File: src/rtl/bfm_pkg.sv
`default_nettype none
// ============================================================================
// Module   : bfm_pkg
// Purpose  : Shared data width, operand type and wrap-around add helper for
//            the bfm_adder slice.
// Revision : 1.0 - initial release
// ============================================================================
package bfm_pkg;

    localparam int DATA_W = 8;

    typedef logic [DATA_W-1:0] operand_t;

    // Modular add: the carry out of the top bit is dropped.
    function automatic operand_t add_wrap(operand_t a, operand_t b);
        return a + b;
    endfunction

endpackage
`default_nettype wire

File: src/rtl/bfm_delay_line.sv
`default_nettype none
// ============================================================================
// Module   : bfm_delay_line
// Purpose  : WIDTH-wide, DEPTH-deep shift register with asynchronous
//            active-low clear. DEPTH=0 collapses to a plain wire.
// Revision : 1.0 - initial release
// ============================================================================
module bfm_delay_line #(
    parameter int WIDTH = 8,
    parameter int DEPTH = 0
) (
    input  logic             clk_i,
    input  logic             reset_i,
    input  logic [WIDTH-1:0] d,
    output logic [WIDTH-1:0] q
);

    generate
        if (DEPTH == 0) begin : g_wire
            // Clock and reset have no load here; fold them into a sink.
            logic w_unused;
            assign w_unused = &{1'b0, clk_i, reset_i};
            assign q = d;
        end else begin : g_shift
            logic [WIDTH-1:0] r_stage [DEPTH];

            // Shift one stage per clock; reset clears every stage at once.
            always_ff @(posedge clk_i or negedge reset_i) begin
                if (!reset_i) begin
                    for (int i = 0; i < DEPTH; i++) begin
                        r_stage[i] <= '0;
                    end
                end else begin
                    r_stage[0] <= d;
                    for (int i = 1; i < DEPTH; i++) begin
                        r_stage[i] <= r_stage[i-1];
                    end
                end
            end

            assign q = r_stage[DEPTH-1];
        end
    endgenerate

endmodule
`default_nettype wire

File: src/rtl/bfm_adder.sv
`default_nettype none
// ============================================================================
// Module   : bfm_adder
// Purpose  : Streaming registered modular adder. Operands are captured every
//            clock, summed into a result register, then delayed by LATENCY-1
//            extra stages so res_o updates LATENCY edges after capture.
//            Legal LATENCY range is 1..8.
// Revision : 1.0 - initial release
// ============================================================================
module bfm_adder
    import bfm_pkg::*;
#(
    parameter int WIDTH   = DATA_W,
    parameter int LATENCY = 1
) (
    input  logic             clk_i,
    input  logic             reset_i,
    input  logic [WIDTH-1:0] A_s,
    input  logic [WIDTH-1:0] B_s,
    output logic [WIDTH-1:0] res_o
);

    localparam int C_EXTRA = LATENCY - 1;

    logic [WIDTH-1:0] r_a;
    logic [WIDTH-1:0] r_b;
    logic [WIDTH-1:0] r_sum;
    logic [WIDTH-1:0] w_sum;

    // Operand capture stage.
    always_ff @(posedge clk_i or negedge reset_i) begin
        if (!reset_i) begin
            r_a <= '0;
            r_b <= '0;
        end else begin
            r_a <= A_s;
            r_b <= B_s;
        end
    end

    generate
        if (WIDTH == DATA_W) begin : g_pkg_add
            assign w_sum = add_wrap(r_a, r_b);
        end else begin : g_generic_add
            assign w_sum = r_a + r_b;
        end
    endgenerate

    // Result register: the first (and for LATENCY=1 the only) output stage.
    always_ff @(posedge clk_i or negedge reset_i) begin
        if (!reset_i) begin
            r_sum <= '0;
        end else begin
            r_sum <= w_sum;
        end
    end

    bfm_delay_line #(
        .WIDTH (WIDTH),
        .DEPTH (C_EXTRA)
    ) u_delay (
        .clk_i   (clk_i),
        .reset_i (reset_i),
        .d       (r_sum),
        .q       (res_o)
    );

endmodule
`default_nettype wire

File: config.mk
export PLATFORM = ihp-sg13g2
export DESIGN_NAME = bfm_adder
export DESIGN_NICKNAME = d
export VERILOG_FILES = /design/src/rtl/bfm_pkg.sv /design/src/rtl/bfm_delay_line.sv /design/src/rtl/bfm_adder.sv
export SDC_FILE = /design/constraint.sdc
export NUM_CORES = 1
export LEC_CHECK = 0
export ABC_AREA = 1
export CORE_AREA = 20 20 83 86
export DETAILED_ROUTE_END_ITERATION = 16
export DIE_AREA = 0 0 103 106
export DONT_BUFFER_PORTS = 1
export SETUP_SLACK_MARGIN = 0.1
export SLEW_MARGIN = 40
export SYNTH_ARGS = -nofsm -noshare
export SYNTH_HDL_FRONTEND = slang
export SYNTH_SLANG_ARGS = --single-unit
File: constraint.sdc
create_clock -name clk_i -period 1.5 [get_ports clk_i]
set_clock_uncertainty 0.15 [all_clocks]
set_input_delay 0.225 -clock clk_i [delete_from_list [all_inputs] [get_ports clk_i]]
set_output_delay 0.225 -clock clk_i [all_outputs]
set_load 0.01 [all_outputs]
==> results of run 1 <==
## layer usage
metal | track usage, % | vias to the layer above
Metal2 | 8.276 | 180
Metal5 | 0 | -
Metal4 | 0 | 0
Metal1 | - | 260
Metal3 | 4.147 | 4
## worst reg2reg max path, stage by stage, from the launching register on
cell	delay (ns)
dfrbpq_1	0.21
nand2_2	0.07
o21ai_1	0.14
nand2_1	0.09
nand2_2	0.05
nand2_2	0.05
nand2_2	0.05
nand2_2	0.05
nand2_2	0.05
nand2_2	0.05
nand2_2	0.04
nand2_2	0.06
nand2_2	0.04
nand2_2	0.05
nand2_2	0.03
## cells in the mapped netlist
cell type	number	area [µm²]
dfrbpq_1	24	1176
nand2_2	12	130.6
xor2_1	11	159.7
nand2_1	7	50.80
xnor2_1	2	29.03
inv_1	1	5.443
nand3_1	1	9.072
nor2_2	1	10.89
nor2b_1	1	9.072
o21ai_1	1	9.072
## cell type report
class                   instances  area [µm²]
inverters                       1       5.443
fillers                       208        1833
clock buffers                   5       45.36
repair buffers                 21       306.6
flip-flops and latches         24        1176
multi-input cells              36       408.2
## cells by family after synthesis
family / after synthesis / synth area share [%]
DFF: 24 / 73.97
xor gates and xnor gates: 13 / 11.87
AOI/OAI and AO/OA: 1 / 0.5708
buffers and inverters: 1 / 0.3425
and+or+nand+nor: 22 / 13.24
## where the power goes
group / total [µW] / internal, µW / switching, µW
combinational: 88.3 / 51.8 / 36.5
clock: 181 / 66.6 / 114
sequential: 933 / 908 / 25.2
## sequential cells by signal (all words and copies together), names as in the netlist
| name | cells |
|---|---|
| r_b | 8 |
| r_sum | 8 |
| r_a | 8 |
## final timing paths
kind,from,end,slack (ns),cells past startpoint
hold reg to reg,r_b[0],r_sum[0],0.14,1
hold / removal,r_b[0],r_sum[0],0.14,1
setup / recovery,reset_i,r_a[7],0.21,4
min in group asynchronous,reset_i,r_sum[3],0.51,2
setup reg to reg,r_b[0],r_sum[7],0.24,14
max in group clk_i,r_b[0],r_sum[7],0.24,14
## metrics by stage
stage	hold WS [ns]	util, %
floorplan	0.1072	-
global placement	0.1074	42.12
detailed placement	0.1074	42.12
CTS	0.1465	50.67
global route	0.1637	51.44
finish	0.1423	51.44
## placed cells by master, fill, tap and decap left out
cell,netlist,routed
nand2_2,12,12
nor2_2,1,1
nor2b_1,1,1
dlygate4sd3_1,0,17
inv_1,1,1
xnor2_1,2,2
nand3_1,1,1
nand2_1,7,7
buf_2,0,5
o21ai_1,1,1
buf_1,0,4
dfrbpq_1,24,24
xor2_1,11,11
==> results.py, run 1 <==
metrics = {
    "yosys": {
        "syn-num-nets": 79,
        "yosysSeqAreaShare_pct": 73.97,
        "yosys_warnings": 1,
        "avgSynthCellArea_um2": 26.06,
        "synthCells": 61,
        "synth_cell_types": 10,
        "ys_seq_elements": 24,
        "syn-cell-area_um2": 1589,
    },
    "route": {
        "drc": 0,
        "vias": 444,
        "wl_metal3_um": 894,
        "metal2_length_um": 1186,
        "via_per_inst": 5.103,
        "dr_wl_metal4_um": 10,
        "drt_iter0_markers": 11,
        "route.top_layer_used": "Metal4",
        "dr.pass1.iters": 4,
        "drt_wl_total_um": 2091,
        "drt-wirelength-per-cell_um": 24.03,
        "drtAntennaViolNets": 0,
    },
    "clocking": {
        "cts-root-buf": "buf_2",
        "cts_resized": 0,
        "cts_sinks": 24,
        "hold_buffers": 17,
        "cts_buffer_depth": 2,
        "cts_setup_buffers": 0,
        "cts_inserted_buffers": 5,
        "clk_latency_ns": 0.19,
        "htree_levels": 2,
        "clkTransAtPathRegs_ns": 0.06,
        "cts_tree": "done",
    },
    "finish": {
        "n_antenna_cell": 0,
        "final_nets": 107,
        "fin_cells": 87,
        "drive_above_1_share_pct": 20.69,
        "stdcell_area_um2": 1941,
        "area_growth_pct": 22.15,
    },
    "global_route": {
        "grt_max_degree": 25,
        "grt-ovfl-total": 0,
        "antenna_found_initial": 0,
        "grt_pass1_vias": 470,
        "grt_pass1_wl_um": 3160,
        "grtUsageTotal_pct": 2.948,
    },
    "critical_path": {
        "crit_required_ns": 1.36,
        "worstSetupPathType": "primary input to asynchronous set/reset pin",
        "cp-end-kind": "asynchronous set/reset pin",
        "cp_slowest_stage_delay_ns": 0.35,
        "cp_common_cell": "buf_1",
        "crit_arrival_ns": 1.16,
        "crit_path_start_kind": "primary input",
        "critPathTopFamily": "buffers and inverters",
        "path_buf_inv": 4,
        "path_cells": "dlygate4sd3_1 -> buf_1 -> buf_1 -> buf_1",
        "slowest_stage": "dlygate4sd3_1",
        "crit_fanout": 8,
    },
    "placed_design": {
        "dp_slack_ns": 0.2461,
        "port_buffers": 0,
        "gp_congestion": 0.4924,
        "hpwl_um": 1387,
        "dp_cells": 61,
        "dpl_cell_area_um2": 1589,
    },
    "run_status": {
        "status": "complete, no violations",
    },
    "sta": {
        "hold_violations": 0,
        "slew-limit-headroom_pct": 91.49,
        "setup_viol": 0,
        "final.min_clock_period_ns": 1.293,
        "rsz0062_at_grt": "false",
        "setup_slack_ns": 0.2070,
        "finalMaxSlewViolations": 0,
        "fmaxAchievable_mhz": 773.4,
        "drv_fanout": 0,
        "final.period_utilization_pct": 86.20,
        "final.setup.tns_ns": 0,
        "tightestPinTransition_ns": 0.2135,
    },
    "floorplanning": {
        "initial_core_util_pct": 42.12,
        "coreArea_um2": 3774,
        "rows": 16,
        "dieArea_um2": 10920,
        "die_w_um": 103,
        "tapCellCount": 0,
        "ios": 26,
        "die-height_um": 106,
    },
    "hold_path": {
        "hold_path_class": "flop to flop",
    },
    "power_and_ir_drop": {
        "finalPower_uw": 1203,
        "leakagePower_uw": 0.1284,
        "power.ir.vdd_worst_uv": 2950,
        "power_density_nw_per_um2": 619.5,
    },
    "job": {
        "maxCapViolCount": 0,
    },
}
Note: power is estimated with default switching activity, not from simulation.
==> run 2: changes to the inputs <==
clock period = 1.1 ns   (was 1.5 ns; I/O delays follow)
==> run 2 against run 1 <==
Combinational power is 59% higher. Final cell count is 21% higher. Sequential power is 36% higher. Cell area is 7.0% higher. The run now ends with max-fanout violations, negative setup slack unresolved. Largest cell class unchanged. Via count is 9.9% higher. Power is 42% higher. Non-clock buffer count is 15 higher. Global-route usage is 0.19 points higher. Count of clock-buffer cells in the layout is 3 higher. Register-to-register slack worse by 0.35 ns.
==> results.py, run 2 (synthesis results as in run 1) <==
metrics = {
    "run_status": {
        "status": "finished, violations left",
        "violations": "max-fanout violations, negative setup slack",
    },
    "clocking": {
        "cts_tree": "done",
        "cts-root-buf": "buf_2",
        "cts_inserted_buffers": 5,
        "cts_buffer_depth": 2,
        "htree_levels": 2,
        "clkTransAtPathRegs_ns": 0.07,
        "clk_latency_ns": 0.19,
        "cts_sinks": 24,
    },
    "finish": {
        "final_nets": 122,
        "final_common_cell": "buf_1",
        "drive_above_1_share_pct": 20.00,
        "final_cell_mix": "22 x buf_1, 21 x dfrbpq_1, 17 x dlygate4sd3_1",
        "n_antenna_cell": 0,
        "fin_cells": 105,
        "top_regs": "r_a x8, r_b x8, r_sum x8",
        "area_growth_pct": 30.71,
    },
    "power_and_ir_drop": {
        "power_density_nw_per_um2": 820.2,
        "power_frac_comb_pct": 8.2,
        "leakagePower_uw": 0.1211,
        "seqPwrFrac_pct": 74.8,
        "intPower_uw": 1446,
        "power.ir.vdd_worst_uv": 4033,
        "p_sw_uw": 258.1,
        "finalPower_uw": 1704,
        "clockPowerShare_pct": 17.0,
        "switching_share_pct": 15.15,
    },
    "route": {
        "drt_iter0_markers": 6,
        "drt_wl_total_um": 2181,
        "via_per_inst": 4.648,
        "drt-wirelength-per-cell_um": 20.77,
        "dr.pass1.iters": 2,
        "vias": 488,
        "drtAntennaViolNets": 0,
        "drc": 0,
    },
    "floorplanning": {
        "initial_core_util_pct": 42.12,
        "die-height_um": 106,
        "die_w_um": 103,
        "coreArea_um2": 3774,
        "tapCellCount": 0,
        "dieArea_um2": 10920,
        "ios": 26,
        "rows": 16,
    },
    "sta": {
        "hold_violations": 0,
        "final.min_clock_period_ns": 1.205,
        "setup_viol": 28,
        "finalMaxSlewViolations": 0,
        "final.setup.tns_ns": -2.041,
        "setup_slack_ns": -0.1053,
        "rsz0062_at_grt": "true",
        "drv_fanout": 1,
        "fmaxAchievable_mhz": 829.6,
        "slew-limit-headroom_pct": 75.78,
        "tightestPinTransition_ns": 0.6074,
        "final.period_utilization_pct": 109.6,
        "hold-worst-slack_ns": 0.2011,
    },
    "global_route": {
        "grt_max_degree": 25,
        "grtUsageTotal_pct": 3.140,
        "grt_pass1_wl_um": 3441,
        "antenna_found_initial": 0,
        "grt-ovfl-total": 0,
        "grt_pass1_vias": 556,
    },
    "critical_path": {
        "crit_arrival_ns": 1.14,
        "crit_fanout": 2,
        "worstSetupPathType": "flop to flop",
        "crit_path_start_kind": "flop",
        "crit_required_ns": 1.04,
        "cp-end-kind": "flop",
    },
    "placed_design": {
        "dp_cells": 70,
        "port_buffers": 0,
        "dp_slack_ns": -0.1064,
        "hpwl_um": 1421,
        "gp_congestion": 0.5051,
    },
    "hold_path": {
        "hold_path_class": "primary input to flop",
    },
    "job": {
        "maxCapViolCount": 0,
    },
}
-- run 2: worst max-delay path, cell delays in order (launching register included) --
cell,delay (ns)
dfrbpq_2,0.21
nand2_2,0.05
o21ai_1,0.12
nand2_1,0.09
nand2_2,0.05
nand2_2,0.05
nand2_2,0.04
nand2_2,0.04
nand2_2,0.04
nand2_2,0.04
nand2_2,0.04
nand2_2,0.06
nand2_2,0.04
nand2_2,0.05
nand2_2,0.03
-- run 2: power groups by stage --
stage	clock network [µW]	registers, µW	logic (µW)
2_1_floorplan	0	1280	64.7
6_report	290	1270	140
3_5_place_dp	0	1300	82.2
4_1_cts	307	1280	126
5_1_grt	342	1280	155
3_3_place_gp	0	1300	79.9
-- run 2: per-stage QoR --
| stage | instance area (µm²) | util [%] |
|---|---|---|
| floorplan | 1591 | - |
| global placement | 1657 | 43.89 |
| detailed placement | 1657 | 43.89 |
| CTS | 2052 | 54.37 |
| global route | 2077 | 55.05 |
| finish | 2077 | 55.05 |
-- run 2: worst paths after layout --
| check | slack (ns) | startpoint | cells past startpoint | end |
|---|---|---|---|---|
| setup / recovery | -0.11 | r_b[0] | 14 | r_sum[7] |
| hold / removal | 0.20 | A_s[7] | 1 | r_a[7] |
| setup reg to reg | -0.11 | r_b[0] | 14 | r_sum[7] |
| hold reg to reg | 0.21 | r_a[0] | 2 | r_sum[0] |
| max in group asynchronous | -0.08 | reset_i | 1 | r_sum[4] |
| min in group asynchronous | 0.84 | reset_i | 1 | r_a[1] |
-- run 2: layer usage --
layer	global-route usage, %	wire length (µm)	up-vias
Metal5	0	0	-
Metal4	0	29	0
Metal3	4.345	892	4
Metal2	8.920	1259	191
Metal1	-	-	293
-- run 2: layout make-up --
| class | instances | area [µm²] |
|---|---|---|
| flip-flops and latches | 24 | 1181 |
| fillers | 202 | 1696 |
| inverters | 1 | 5.443 |
| repair buffers | 36 | 415.5 |
| multi-input cells | 36 | 408.2 |
| clock buffers | 8 | 67.13 |
-- run 2: what timing repair did --
action | in CTS | in global routing
hold buffers | 16 | 1
setup buffers | 9 | 1
endpoints found under the hold margin | 40 | 24
setup endpoints to repair | 4 | 5
resized for setup | 1 | 1
pin swaps | 1 | 2
